`config.mk`:
```
export PLATFORM = asap7
export DESIGN_NAME = qs_srt_ctrl
export DESIGN_NICKNAME = d
export VERILOG_FILES = /design/src/rtl/qs_pkg.sv /design/src/rtl/qs_srt_ctrl.sv
export SDC_FILE = /design/constraint.sdc
export NUM_CORES = 1
export LEC_CHECK = 0
export BUFFER_PORTS_ARGS = -buffer_cell BUFx2_ASAP7_75t_R
export CORE_UTILIZATION = 50
export CORNER = BC
export CTS_BUF_LIST = BUFx8_ASAP7_75t_R
export DETAILED_ROUTE_END_ITERATION = 8
export GPL_TIMING_DRIVEN = 0
export HOLD_SLACK_MARGIN = 2.0
export PLACE_DENSITY = 0.78
export SLEW_MARGIN = 20
export SYNTH_ARGS = -nofsm -noshare
export SYNTH_HDL_FRONTEND = slang
export SYNTH_SLANG_ARGS = --single-unit
```
`constraint.sdc`:
```
# times in ps, capacitances in fF
create_clock -name clk -period 680 [get_ports clk]
set_clock_uncertainty 15 [all_clocks]
set_input_delay 204 -clock clk [delete_from_list [all_inputs] [get_ports clk]]
set_output_delay 204 -clock clk [all_outputs]
set_load 5 [all_outputs]
```
`src/rtl/qs_pkg.sv`:
```
// Shared types for the qs sorter: index/range types, the scheduler state
// encoding and a range helper.
package qs_pkg;

  localparam int N  = 16;
  localparam int AW = $clog2(N);
  localparam int W  = 2 * AW;

  typedef logic [AW-1:0] addr_t;
  typedef logic [AW:0]   addr_ext_t;

  // Stack word layout: lo in the MSBs, hi in the LSBs.
  typedef struct packed {
    addr_t lo;
    addr_t hi;
  } range_t;

  typedef enum logic [3:0] {
    S_IDLE,
    S_PUSH,
    S_POP,
    S_POP_WAIT,
    S_ISSUE,
    S_WAIT_RES,
    S_SPLIT,
    S_DONE,
    S_ERR
  } ctrl_state_t;

  // A range needs partitioning only when it holds at least two elements.
  function automatic logic range_valid(input addr_t lo, input addr_t hi);
    return addr_ext_t'(hi) >= (addr_ext_t'(lo) + addr_ext_t'(1));
  endfunction

endpackage

```
`src/rtl/qs_srt_ctrl.sv`:
```
// Quicksort range scheduler: pops ranges from the attached stack, issues them
// to the partition unit and pushes back the sub-ranges around each pivot.
module qs_srt_ctrl
  import qs_pkg::*;
(
  input  logic          clk,
  input  logic          rst,
  input  logic          start_vld,
  input  logic [AW-1:0] start_lo,
  input  logic [AW-1:0] start_hi,
  output logic          start_rdy,
  output logic          job_vld_r,
  output logic [AW-1:0] job_lo_r,
  output logic [AW-1:0] job_hi_r,
  input  logic          job_rdy,
  input  logic          res_vld,
  input  logic [AW-1:0] res_pivot,
  output logic          stk_cmd_vld_r,
  output logic          stk_cmd_push_r,
  output logic [W-1:0]  stk_cmd_push_dat_r,
  output logic          stk_cmd_clr_r,
  input  logic [W-1:0]  stk_head_r,
  input  logic          stk_head_vld_r,
  input  logic          stk_cmd_err_w,
  input  logic          stk_empty_w,
  input  logic          stk_full_w,
  output logic          done_r,
  output logic          err_r,
  output ctrl_state_t   state_o
);

  // Handshakes: job_vld_r/job_rdy is valid/ready -- once raised, job_vld_r and
  // job_lo_r/job_hi_r hold until the cycle job_rdy is seen high, then drop.
  // Stack commands are single-cycle pulses; at most one is ever in flight.

  ctrl_state_t   state_q, state_d;
  logic          job_vld_q, job_vld_d;
  addr_t         job_lo_q, job_lo_d, job_hi_q, job_hi_d;
  addr_t         piv_q, piv_d;
  logic          cmd_vld_q, cmd_vld_d, cmd_push_q, cmd_push_d;
  logic [W-1:0]  cmd_dat_q, cmd_dat_d;
  logic          clr_q, clr_d, done_q, done_d, err_q, err_d;

  range_t        head, left_rng, right_rng, push_dat;
  addr_ext_t     lo_x, hi_x, p_x;
  logic          left_ok, right_ok, push_req, go_err;

  assign head      = stk_head_r;
  assign lo_x      = addr_ext_t'(job_lo_q);
  assign hi_x      = addr_ext_t'(job_hi_q);
  assign p_x       = addr_ext_t'(piv_q);
  // Widened compares keep p=0 and p=N-1 from wrapping.
  assign left_ok   = p_x >= (lo_x + addr_ext_t'(2));
  assign right_ok  = hi_x >= (p_x + addr_ext_t'(2));
  assign left_rng  = '{lo: job_lo_q, hi: piv_q - addr_t'(1)};
  assign right_rng = '{lo: piv_q + addr_t'(1), hi: job_hi_q};

  always_ff @(posedge clk or posedge rst) begin
    if (rst) begin
      state_q    <= S_IDLE;
      job_vld_q  <= 1'b0;
      job_lo_q   <= '0;
      job_hi_q   <= '0;
      piv_q      <= '0;
      cmd_vld_q  <= 1'b0;
      cmd_push_q <= 1'b0;
      cmd_dat_q  <= '0;
      clr_q      <= 1'b0;
      done_q     <= 1'b0;
      err_q      <= 1'b0;
    end else begin
      state_q    <= state_d;
      job_vld_q  <= job_vld_d;
      job_lo_q   <= job_lo_d;
      job_hi_q   <= job_hi_d;
      piv_q      <= piv_d;
      cmd_vld_q  <= cmd_vld_d;
      cmd_push_q <= cmd_push_d;
      cmd_dat_q  <= cmd_dat_d;
      clr_q      <= clr_d;
      done_q     <= done_d;
      err_q      <= err_d;
    end
  end

  always_comb begin
    state_d    = state_q;
    job_vld_d  = job_vld_q;
    job_lo_d   = job_lo_q;
    job_hi_d   = job_hi_q;
    piv_d      = piv_q;
    cmd_vld_d  = 1'b0;
    cmd_push_d = cmd_push_q;
    cmd_dat_d  = cmd_dat_q;
    clr_d      = 1'b0;
    done_d     = 1'b0;
    err_d      = err_q;
    push_req   = 1'b0;
    push_dat   = '0;
    go_err     = 1'b0;

    unique case (state_q)
      S_IDLE: begin
        if (start_vld) begin
          err_d = 1'b0;
          if (!range_valid(start_lo, start_hi)) begin
            done_d  = 1'b1;
            state_d = S_DONE;
          end else begin
            push_req = 1'b1;
            push_dat = '{lo: start_lo, hi: start_hi};
            state_d  = S_POP;
          end
        end
      end
      S_POP: begin
        // Wait out a push still in flight so stk_empty_w is settled.
        if (!cmd_vld_q) begin
          if (stk_empty_w) begin
            done_d  = 1'b1;
            state_d = S_DONE;
          end else begin
            cmd_vld_d  = 1'b1;
            cmd_push_d = 1'b0;
            state_d    = S_POP_WAIT;
          end
        end
      end
      S_POP_WAIT: begin
        if (stk_head_vld_r) begin
          job_lo_d  = head.lo;
          job_hi_d  = head.hi;
          job_vld_d = 1'b1;
          state_d   = S_ISSUE;
        end
      end
      S_ISSUE: begin
        if (job_rdy) begin
          job_vld_d = 1'b0;
          state_d   = S_WAIT_RES;
        end
      end
      S_WAIT_RES: begin
        if (res_vld) begin
          piv_d   = res_pivot;
          state_d = S_SPLIT;
        end
      end
      S_SPLIT: begin
        // Right goes in first so the left range is popped next.
        if (right_ok) begin
          push_req = 1'b1;
          push_dat = right_rng;
          state_d  = left_ok ? S_PUSH : S_POP;
        end else if (left_ok) begin
          push_req = 1'b1;
          push_dat = left_rng;
          state_d  = S_POP;
        end else begin
          state_d = S_POP;
        end
      end
      S_PUSH: begin
        push_req = 1'b1;
        push_dat = left_rng;
        state_d  = S_POP;
      end
      S_DONE:  state_d = S_IDLE;
      S_ERR:   state_d = S_IDLE;
      default: state_d = S_IDLE;
    endcase

    if (push_req) begin
      if (stk_full_w) begin
        go_err = 1'b1;
      end else begin
        cmd_vld_d  = 1'b1;
        cmd_push_d = 1'b1;
        cmd_dat_d  = push_dat;
      end
    end

    if (go_err || (stk_cmd_err_w && state_q != S_ERR)) begin
      state_d   = S_ERR;
      err_d     = 1'b1;
      clr_d     = 1'b1;
      cmd_vld_d = 1'b0;
      job_vld_d = 1'b0;
      done_d    = 1'b0;
    end
  end

  assign start_rdy          = (state_q == S_IDLE);
  assign job_vld_r          = job_vld_q;
  assign job_lo_r           = job_lo_q;
  assign job_hi_r           = job_hi_q;
  assign stk_cmd_vld_r      = cmd_vld_q;
  assign stk_cmd_push_r     = cmd_push_q;
  assign stk_cmd_push_dat_r = cmd_dat_q;
  assign stk_cmd_clr_r      = clr_q;
  assign done_r             = done_q;
  assign err_r              = err_q;
  assign state_o            = state_q;

endmodule

```
# [Word level (Yosys, flattened, before mapping)]
# Index checks and enable logic that the tools add are counted.
[word_totals] output_inout_bits=27 regBits=30 elab_cells=92 in_bits=29
[op_classes] muxes=48 bitwise_logic=1 n_eq_ne=12 n_addsub=5 order_cmp=3 reduce_logical=12
[ops] operator="8-bit two-way mux" n=4
[ops] operator="1-bit two-way mux" n=29
[ops] operator="4-bit case mux with 7 select lines" n=1
[ops] operator="4-bit two-way mux" n=6
[ops] operator="8-bit case mux with 3 select lines" n=1
[ops] operator="4-bit by 5-bit greater-or-equal comparator with 1-bit output" n=3
[ops] operator="4-bit by 3-bit == test with 1-bit output (second input constant)" n=3
[ops] operator="3-bit != test (second input constant)" n=4
[ops] operator="4-bit by 2-bit adder with 5-bit output (second input constant)" n=2
[ops] operator="4-bit by 2-bit == test with 1-bit output (second input constant)" n=2
[ops] operator="2-bit AND reduction" n=4
[ops] operator="3-bit two-way mux" n=2
[ops] operator="4-bit by 1-bit adder with 5-bit output (second input constant)" n=1
[ops] operator="5-bit AND reduction" n=1
[ops] operator="4-bit by 1-bit adder with 4-bit output (second input constant)" n=1
[ops] operator="4-bit by 1-bit == test with 1-bit output (second input constant)" n=1
[ops] operator="4-bit logical NOT" n=1
[ops] operator="2-bit two-way mux" n=2
[ops] operator="4-bit != test (second input constant)" n=1
[ops] operator="1-bit case mux with 2 select lines" n=2
[ops] operator="2-bit nonzero test" n=2
[ops] operator="4-bit by 1-bit subtractor with 4-bit output (second input constant)" n=1
[ops] operator="3-bit by 2-bit != test with 1-bit output (second input constant)" n=1
[ops] operator="1-bit case mux with 3 select lines" n=1
[ops] operator="5 further kinds" n=5

# [Logic depth before layout (Yosys ltp)]
# Gate-level depths: netlist of the first run.
[logic_depth] word_depth=9 ltp_mapped=10 ltp_nobuf=7

# [Least setup slack after synthesis of the first run]
# Ideal clock, no wire load.
[synth_path] path_kind="input port to flip-flop" start="input port start_hi[0]" end="register state_q[1], in the netlist state_o[1]" path_slack_ps=303.8 t_arrival_ps=346.4 stages=7 path_buffers=0 setup_time_ps=14.8 required_ps=650.2 cell_sequence="INVx1 -> OA31x2 -> OA31x2 -> NOR2x1 -> OR3x1 -> OAI22x1 -> OA211x2"
[synth_between] elab_chain_len=8 elab_cells_between_ends=13 classes_between="order compare: 1; eq/ne: 5; mux: 5; reduce/logical: 2"
[synth_rtl] element="start, declared" line="qs_srt_ctrl.sv:10" source="input logic [AW-1:0] start_hi,"
[synth_rtl] element="4-bit by 5-bit greater-or-equal comparator with 1-bit output *" line="qs_pkg.sv:32" source="return addr_ext_t'(hi) >= (addr_ext_t'(lo) + addr_ext_t'(1));"
[synth_rtl] element="1-bit two-way mux *" line="qs_srt_ctrl.sv:106" source="if (!range_valid(start_lo, start_hi)) begin"
[synth_rtl] element="1-bit two-way mux *" line="qs_srt_ctrl.sv:104" source="if (start_vld) begin"
[synth_rtl] element="1-bit case mux with 3 select lines *" line="qs_srt_ctrl.sv:102" source="unique case (state_q)"
[synth_rtl] element="1-bit two-way mux *" line="qs_srt_ctrl.sv:173" source="if (push_req) begin"
[synth_rtl] element="1-bit logical OR *" line="qs_srt_ctrl.sv:183" source="if (go_err || (stk_cmd_err_w && state_q != S_ERR)) begin"
[synth_rtl] element="3-bit != test (no line) / 3-bit by 2-bit != test with 1-bit output (equally long branches)"
[synth_rtl] element="5-bit AND reduction (no line)"
[synth_rtl] element="end signal, assigned" line="qs_srt_ctrl.sv:72" source="state_q <= state_d;"
[synth_rtl] element="end, declared" line="qs_srt_ctrl.sv:36" source="ctrl_state_t state_q, state_d;"
# Every way passes the cells marked *; elsewhere a longest branch is shown, timed or not.
# A chain may end at the register's enable or synchronous reset.

# [Worst setup path in the final report of the first run]
# Ends and elaborated chain as after synthesis.

==> results of run 1 <==
==> flip-flops by register name, indices dropped and copies added (netlist names) <==
register            cells
stk_cmd_vld_r           1
job_lo_r                4
stk_cmd_push_dat_r      8
state_o                 4
piv_q                   4
job_hi_r                4
done_r                  1
stk_cmd_push_r          1
job_vld_r               1
stk_cmd_clr_r           1
err_r                   1
==> layer usage <==
metal | global-route usage [%] | part of all wire, %
M7 | 0 | 0
M6 | 0 | 0
M5 | 2.96 | 5.1
M4 | 3.20 | 11
M3 | 15.0 | 48
M2 | 16.3 | 36
==> placed cells by master, fill, tap and decap left out, types with 6 or more instances in the layout <==
cell type and count:
BUFx2 61, INVx1 42, DFFASRHQNx1 30, TIEHIx1 30, NAND2x1 28, OA21x2 27, AND2x2 14, AO21x1 13
NOR2x1 8, OR3x1 7, AO32x1 6
==> report_power, final <==
group          leakage (µW)  internal, µW  switching [µW]
combinational        0.0172           159             190
clock              0.000794          33.9            22.4
sequential          0.00356           113            26.2
==> cell usage after synthesis, drive strengths merged, types with 2 or more instances <==
master	number	area (µm²)
XNOR2	3	0.481
OA31	3	0.656
OR2	3	0.262
AO32	6	0.700
AND4	4	0.437
NOR2	8	0.700
INV	44	2.04
AND2	15	1.37
OAI21	5	0.583
AOI22	4	0.583
OA211	5	0.583
DFFASRHQN	30	11.4
OA21	27	2.76
AO222	2	0.350
NAND2	28	2.45
OR4	3	0.306
AO221	5	0.729
AO211	3	0.700
OR3	8	0.714
BUF	13	1.31
AO21	13	1.14
OR5	2	0.233
AND3	4	0.350
AOI21	2	0.233
==> metrics by stage <==
step | power, µW | cell area, µm²
after CTS | 544 | 39.8
after global routing | 561 | 39.8
final | 543 | 39.8
after detailed placement | 488 | 38.9
after global placement | 485 | 38.9
after floorplan | 430 | 33.2
==> logic make-up after synthesis <==
group	synth area share (%)
compound gates	29.9
xor+xnor	1.51
fa+ha+maj	0.412
buf+inv	10.5
flops	35.7
other cells	0.137
simple gates	21.9
==> worst paths after layout <==
path                                                      to                   start  cells after the start  slack, ps
max in group asynchronous  stk_cmd_push_dat_r[6]$_DFFE_PP0P_                     rst                      2        422
min in group asynchronous              job_vld_r$_DFFE_PP0P_                     rst                      2        197
min                                        err_r$_DFFE_PP0P_       err_r$_DFFE_PP0P_                      1         24
max                                   state_o[1]$_DFFE_PP0P_             start_hi[0]                      8        310
min reg2reg                                err_r$_DFFE_PP0P_       err_r$_DFFE_PP0P_                      1         24
max reg2reg                stk_cmd_push_dat_r[0]$_DFFE_PP0P_  state_o[0]$_DFFE_PP0P_                      9        419
==> cell type report <==
type                            count  area share (%)
Multi-Input combinational cell    158            43.0
Buffer                             13            3.30
Tap cell                           58            4.25
Inverter                           44            5.13
Sequential cell                    30            28.6
Tie cell                           30            3.30
Clock inverter                      2           0.220
Timing Repair Buffer               55            10.1
Clock buffer                        5            2.20
==> worst max-delay path: cells and delay by family <==
family / cells / cell delay [ps]
AO/OA/AOI/OAI: 4 / 98
buffers and inverters: 2 / 21
AND/OR/NAND/NOR: 2 / 51
==> results.py, run 1 <==
metrics = {
    "synthesis": {
        "synth_seq_cells": 30,
        "syn_avg_cell_area_um2": 0.130,
        "syn-instance-count": 246,
        "yosys_most_used_dff": "DFFASRHQNx1",
        "async_reset_ff_share_pct": 100,
        "ys_seq_area_share_pct": 35.7,
        "synth_warnings": 1,
        "yosysUniqueCellTypes": 38,
        "syn_area_um2": 31.9,
    },
    "grt": {
        "first_global_vias": 2326,
        "grt_start_max_net_pins": 31,
        "overflow": 0,
        "grt_pass1_wl_um": 986,
        "grt_usage_pct": 7.66,
    },
    "die": {
        "die_x_um": 9.99,
        "core_um2": 62.2,
        "die_height_um": 9.99,
        "rows": 29,
        "initial_utilization_pct": 51.3,
        "io_pins": 56,
        "die-area_um2": 99.7,
    },
    "cts": {
        "cts_root_buf": "BUFx8",
        "clock_latency_ps": 35,
        "hold_buffers": 0,
        "htreeDepth": 2,
        "cts_made_buffers": 5,
        "clock-sinks": 30,
        "clkSlewWorstSetupHoldPaths_ps": 10,
        "cts_setup_buffers": 0,
        "cts_tree": "built",
        "cts_resized": 0,
        "cts_buffer_depth": 2,
    },
    "detailed_routing": {
        "drtIter0Drc": 64,
        "drt_pass1_iterations": 4,
        "ant_nets": 0,
        "wl_m3_um": 291,
        "avgRoutedWirePerCell_um": 1.53,
        "m4_wirelength_um": 65,
        "drt-m2-wl_um": 217,
        "wl_um": 606,
        "via_count": 2520,
        "drc_errors": 0,
        "vias_per_cell": 6.38,
    },
    "sta": {
        "finalHoldViolations": 0,
        "period_share_pct": 54.5,
        "finalSetupViolCount": 0,
        "tightestPinTransition_ps": 184,
        "max_freq_mhz": 2700,
        "fin_crit_ps": 370,
        "slew_headroom_pct": 42.5,
        "rsz0062_at_grt": "no",
        "drv_slew": 0,
        "fin_setup_tns_ps": 0,
        "hold_ws_ps": 23.9,
        "worst_slack_ps": 310,
    },
    "critical_path": {
        "crit_fanout": 10,
        "cp_common_cell": "OA31x2",
        "crit_chain": "BUFx2 > INVx1 > OA31x2 > OA31x2 > NOR2x1 > OR3x1 > OAI22x1 > OA211x2",
        "crit_arrival_ps": 376,
        "critPathMaxStageDelay_ps": 29,
        "start_kind": "input pin",
        "cp.required_ps": 686,
        "endpoint_kind": "flop",
        "slowest_stage": "OAI22x1",
        "critical_path_class": "in2reg",
    },
    "cells_and_area": {
        "multi_input_area_um2": 17.1,
        "regArea_um2": 11.4,
        "fillCellCount": 390,
        "finalNonFillerCells": 395,
        "antenna_cells": 0,
        "final_nets": 366,
        "final_core_util_pct": 64.1,
        "drive_above_1_share_pct": 42.4,
        "area_growth_pct": 24.9,
    },
    "placed_design": {
        "place_congestion": 0.521,
        "dpl.cell_count": 388,
        "dpl_worst_slack_ps": 276,
        "io_buffers": 55,
        "post-dp-hpwl_um": 494,
    },
    "outcome": {
        "status": "finished clean",
    },
    "job": {
        "maxCapViolations": 0,
    },
    "power": {
        "irDropWorstVdd_mv": 2.87,
        "p_per_area_mw_per_mm2": 13600,
        "power.leakage_uw": 0.0216,
    },
    "min_path": {
        "hp-class": "reg2reg",
    },
}
(Power assumes the default switching activity.)
==> inputs of run 2 (changes only) <==
Settings changed: PLACE_DENSITY 0.78 to 0.81.
Clock period 680 ps to 320 ps, I/O delays scaled along.
==> run 2 against run 1 <==
Net effect: via count down 2.1%; sequential share of layout area about the same; power up 110%; non-clock buffer count unchanged; clock power up 120%; setup slack worse by 250 ps; sequential cell count unchanged; critical endpoint is now stk_cmd_push_dat_r[0]$_DFFE_PP0P_; largest cell class unchanged; largest power group unchanged; highest routed layer unchanged.
==> results.py, run 2 (synthesis results as in run 1) <==
metrics = {
    "min_path": {
        "hp-start": "err_r$_DFFE_PP0P_",
        "hp-class": "reg2reg",
    },
    "cts": {
        "clock-sinks": 30,
        "clkSlewWorstSetupHoldPaths_ps": 10,
        "htreeDepth": 2,
        "hold_buffers": 0,
        "cts_setup_buffers": 0,
        "cts_resized": 0,
        "cts_buffer_depth": 2,
        "cts_made_buffers": 5,
        "clock_latency_ps": 36,
        "cts_root_buf": "BUFx8",
        "cts_tree": "built",
    },
    "detailed_routing": {
        "via_count": 2466,
        "wl_um": 611,
        "drt_pass1_iterations": 4,
        "drtIter0Drc": 31,
        "avgRoutedWirePerCell_um": 1.55,
        "ant_nets": 0,
        "vias_per_cell": 6.24,
        "drc_errors": 0,
    },
    "die": {
        "die_height_um": 9.99,
        "core_um2": 62.2,
        "die-area_um2": 99.7,
        "io_pins": 56,
        "rows": 29,
        "initial_utilization_pct": 51.3,
        "die_x_um": 9.99,
    },
    "grt": {
        "first_global_vias": 2398,
        "gr-max-usage-layer": "M3",
        "overflow": 0,
        "use_m4_pct": 3.20,
        "grt_usage_pct": 7.81,
        "grt_util_m3_pct": 16.3,
        "grt_start_max_net_pins": 31,
        "grt_pass1_wl_um": 1020,
        "grtUsagem2_pct": 15.7,
    },
    "cells_and_area": {
        "drive_above_1_share_pct": 43.0,
        "final_nets": 366,
        "largest_reg_flops": 8,
        "layout_common_cells": "BUFx2 (61), INVx1 (40), DFFASRHQNx1 (30), TIEHIx1 (30), NAND2x1 (28)",
        "area_growth_pct": 25.0,
        "final_common_cell": "BUFx2",
        "regArea_um2": 11.4,
        "antenna_cells": 0,
        "multi_input_area_um2": 17.1,
        "fillCellCount": 388,
    },
    "sta": {
        "fin_crit_ps": 261,
        "period_share_pct": 81.6,
        "finalHoldViolations": 0,
        "max_freq_mhz": 3830,
        "fin_setup_tns_ps": 0,
        "rsz0062_at_grt": "no",
        "tightestPinTransition_ps": 179,
        "finalSetupViolCount": 0,
        "hold_ws_ps": 23.9,
        "slew_headroom_pct": 43.9,
        "drv_slew": 0,
    },
    "critical_path": {
        "reg2reg_from": "state_o[0]$_DFFE_PP0P_",
        "critical_path_class": "reg2reg",
        "critPathLaunch": "state_o[0]$_DFFE_PP0P_",
        "crit_fanout": 10,
        "cp.required_ps": 326,
        "endpoint_kind": "flop",
        "crit_arrival_ps": 267,
        "start_kind": "flop",
    },
    "outcome": {
        "status": "finished clean",
    },
    "power": {
        "power.leakage_uw": 0.0216,
        "p_per_area_mw_per_mm2": 29100,
        "irDropWorstVdd_mv": 5.01,
    },
    "job": {
        "maxCapViolations": 0,
    },
    "placed_design": {
        "place_congestion": 0.531,
        "io_buffers": 55,
        "post-dp-hpwl_um": 502,
    },
}
==> run 2: area by class of cell <==
class                      instances  share of cell area, %
clock inverter                     2                  0.293
buffer                            13                   3.29
sequential                        30                   28.5
inverter                          44                   5.12
tie                               30                   3.29
timing repair buffer              55                   10.1
multi-input combinational        158                   43.0
clock buffer                       5                   2.20
tap                               58                   4.24
==> run 2: worst paths after layout <==
kind | endpoint | slack [ps] | depth (start not counted)
max | stk_cmd_push_dat_r[0]$_DFFE_PP0P_ | 59 | 9
max reg2reg | stk_cmd_push_dat_r[0]$_DFFE_PP0P_ | 59 | 9
min reg2reg | err_r$_DFFE_PP0P_ | 24 | 1
min in group asynchronous | stk_cmd_clr_r$_DFF_PP0_ | 90 | 2
max in group asynchronous | job_lo_r[1]$_DFFE_PP0P_ | 173 | 2
min | err_r$_DFFE_PP0P_ | 24 | 1
==> run 2: metal layers <==
metal	part of all wire, %	wire length (µm)
M7	0	0
M6	0	0
M5	4.4	27
M4	9.3	57
M3	52	315
M2	34	210
==> run 2: report_power, final <==
part           leakage, µW  internal, µW  switching, µW
clock network     0.000826          72.5           49.6
registers          0.00356           239           56.8
logic               0.0172           337            403
==> run 2: metrics by stage <==
stage	worst slack [ps]	area, µm²	std cells	total power (µW)	utilization [%]
final	58.9	39.8	395	1160	64.1
after detailed placement	25.3	38.9	388	1040	62.5
after CTS	60.9	39.8	395	1160	64.1
after global routing	52.0	39.8	395	1200	64.1
after floorplan	51.8	33.2	275	914	-
after global placement	25.6	38.9	388	1030	62.5
==> run 2: critical path: stages (launching register included) <==
cell	delay [ps]
DFFASRHQNx1	55
INVx2	14
OR4x1	29
BUFx6f	17
OR3x1	24
AND2x2	18
AO31x2	24
BUFx6f	21
NAND2x1	8
OA21x2	17
==> inputs of run 3 (changes only) <==
Settings changed: PLACE_DENSITY 0.81 to 0.78.
Clock period 320 ps to 250 ps, I/O delays scaled along.
==> run 3 against run 2 <==
Net effect: die area stayed put; cell count grew 3.0%; critical path type unchanged; combinational power increased by 33%; routed wire length rose by 1.5%; cell area is 3.5% higher; maximum frequency increased by 7.1%; core utilization is 2.2 points higher; sequential power rose by 27%; clock power increased by 44%; first-iteration DRC count is 13% higher.
==> results.py, run 3 (synthesis results as in run 1) <==
metrics = {
    "outcome": {
        "status": "finished clean",
    },
    "sta": {
        "fin_crit_ps": 244,
        "period_share_pct": 97.5,
        "drv_slew": 0,
        "worst_slack_ps": 6.25,
        "slew_headroom_pct": 42.6,
        "rsz0062_at_grt": "no",
        "finalSetupViolCount": 0,
        "max_freq_mhz": 4100,
        "finalHoldViolations": 0,
        "tightestPinTransition_ps": 184,
    },
    "cts": {
        "cts_made_buffers": 5,
        "cts_tree": "built",
        "hold_buffers": 0,
        "clkSlewWorstSetupHoldPaths_ps": 10,
        "htreeDepth": 2,
        "cts_buffer_depth": 2,
        "clock_latency_ps": 35,
        "cts_root_buf": "BUFx8",
        "clock-sinks": 30,
    },
    "grt": {
        "overflow": 0,
        "first_global_vias": 2360,
        "grt_start_max_net_pins": 31,
        "grt_pass1_wl_um": 1030,
        "grt_usage_pct": 8.07,
    },
    "cells_and_area": {
        "final_common_cell": "BUFx2",
        "fillCellCount": 374,
        "area_growth_pct": 29.3,
        "largest_reg_flops": 8,
        "final_nets": 377,
        "finalNonFillerCells": 407,
        "drive_above_1_share_pct": 45.8,
        "antenna_cells": 0,
        "layout_common_cells": "BUFx2 (61), INVx1 (40), DFFASRHQNx1 (30), TIEHIx1 (30), NAND2x1 (28)",
    },
    "detailed_routing": {
        "wl_um": 620,
        "drt_pass1_iterations": 4,
        "drtIter0Drc": 35,
        "drc_errors": 0,
        "vias_per_cell": 6.04,
        "avgRoutedWirePerCell_um": 1.52,
        "via_count": 2460,
        "ant_nets": 0,
    },
    "die": {
        "die_height_um": 9.99,
        "initial_utilization_pct": 51.3,
        "die_x_um": 9.99,
        "rows": 29,
        "die-area_um2": 99.7,
        "core_um2": 62.2,
        "io_pins": 56,
    },
    "critical_path": {
        "endpoint_kind": "flop",
        "critical_path_class": "reg2reg",
        "reg2reg_slack_ps": 6,
        "crit_arrival_ps": 250,
        "crit_fanout": 10,
        "cp.required_ps": 257,
        "start_kind": "flop",
    },
    "power": {
        "clkPwrFrac_pct": 11.4,
        "power.leakage_uw": 0.0234,
        "pwr-share-seq_pct": 24.4,
        "swShare_pct": 43.2,
        "total_power_uw": 1540,
        "p_int_uw": 874,
        "irDropWorstVdd_mv": 8.46,
        "p_per_area_mw_per_mm2": 37300,
        "p_sw_uw": 665,
        "pwr-share-comb_pct": 64.2,
    },
    "placed_design": {
        "dpl_worst_slack_ps": -24.6,
        "io_buffers": 55,
        "post-dp-hpwl_um": 489,
        "dpl.cell_count": 388,
        "place_congestion": 0.528,
    },
    "min_path": {
        "hp-class": "reg2reg",
    },
    "job": {
        "maxCapViolations": 0,
    },
}
[run 3: cell count changes in the layout (fill, tap and decap cells not counted)]
| cell | before | now |
|---|---|---|
| AO21x1 | 13 | 11 |
| AO21x2 | 0 | 2 |
| BUFx3 | 2 | 11 |
| BUFx4f | 1 | 2 |
| BUFx6f | 4 | 5 |
| BUFx8 | 5 | 6 |
| NOR3x1 | 1 | 0 |
| NOR3x2 | 0 | 1 |
[run 3: per-layer routing]
layer  vias up  routed length [µm]  GRT usage [%]
M4          43                  66           2.96
M7           -                   0              0
M6           0                   0              0
M2        1262                 222           17.1
M1        1010                   -              -
M5           0                  35           3.94
M3         145                 296           15.6
[run 3: repair_timing]
| item | 4_1_cts | 5_1_grt |
|---|---|---|
| setup buffers | 5 | 6 |
| gates resized for setup | 0 | 5 |
| endpoints found under the setup margin | 2 | 9 |
| pin swaps | 1 | 1 |
[run 3: power groups by stage]
stage	Sequential (µW)	Combinational [µW]	Clock [µW]
3_3_place_gp	380	940	0
3_5_place_dp	382	943	0
6_report	376	987	176
2_1_floorplan	373	796	0
5_1_grt	381	1030	183
4_1_cts	377	965	178
[run 3: path summary, 6_finish.rpt]
kind                                                     end                    from  cells past startpoint
setup / recovery           stk_cmd_push_dat_r[0]$_DFFE_PP0P_  state_o[3]$_DFFE_PP0P_                     10
max in group asynchronous               piv_q[0]$_DFFE_PP0P_                     rst                      2
setup reg to reg           stk_cmd_push_dat_r[0]$_DFFE_PP0P_  state_o[3]$_DFFE_PP0P_                     10
min in group asynchronous            stk_cmd_clr_r$_DFF_PP0_                     rst                      2
hold reg to reg                            err_r$_DFFE_PP0P_       err_r$_DFFE_PP0P_                      1
hold / removal                             err_r$_DFFE_PP0P_       err_r$_DFFE_PP0P_                      1
[run 3: final cells by class]
class	instances	area (µm²)	share of cell area (%)
clock buffers	6	1.05	2.55
flip-flops and latches	30	11.4	27.6
well taps	58	1.69	4.10
inverters	44	2.06	4.99
plain buffers	13	1.31	3.18
multi-input cells	158	17.3	41.9
clock inverters	2	0.102	0.248
repair buffers	66	5.06	12.3
tie cells	30	1.31	3.18
[run 3: per-stage QoR]
stage,utilization (%),setup TNS [ps],cell area (µm²),hold WS [ps]
after floorplan,-,-2.57,33.2,21.9
after global placement,62.5,-179,38.9,23.0
after detailed placement,62.5,-196,38.9,23.3
after CTS,65.2,0,40.5,23.6
after global routing,66.3,0,41.2,24.4
final,66.3,0,41.2,23.1
[run 3: critical path: stages, from the launching register on]
cell and delay, ps:
DFFASRHQNx1 43, BUFx6f 18, INVx6 7, OR4x1 27
BUFx6f 16, OR3x1 23, AND2x2 17, AO31x2 18
BUFx6f 17, NAND2x1 8, OA21x2 17
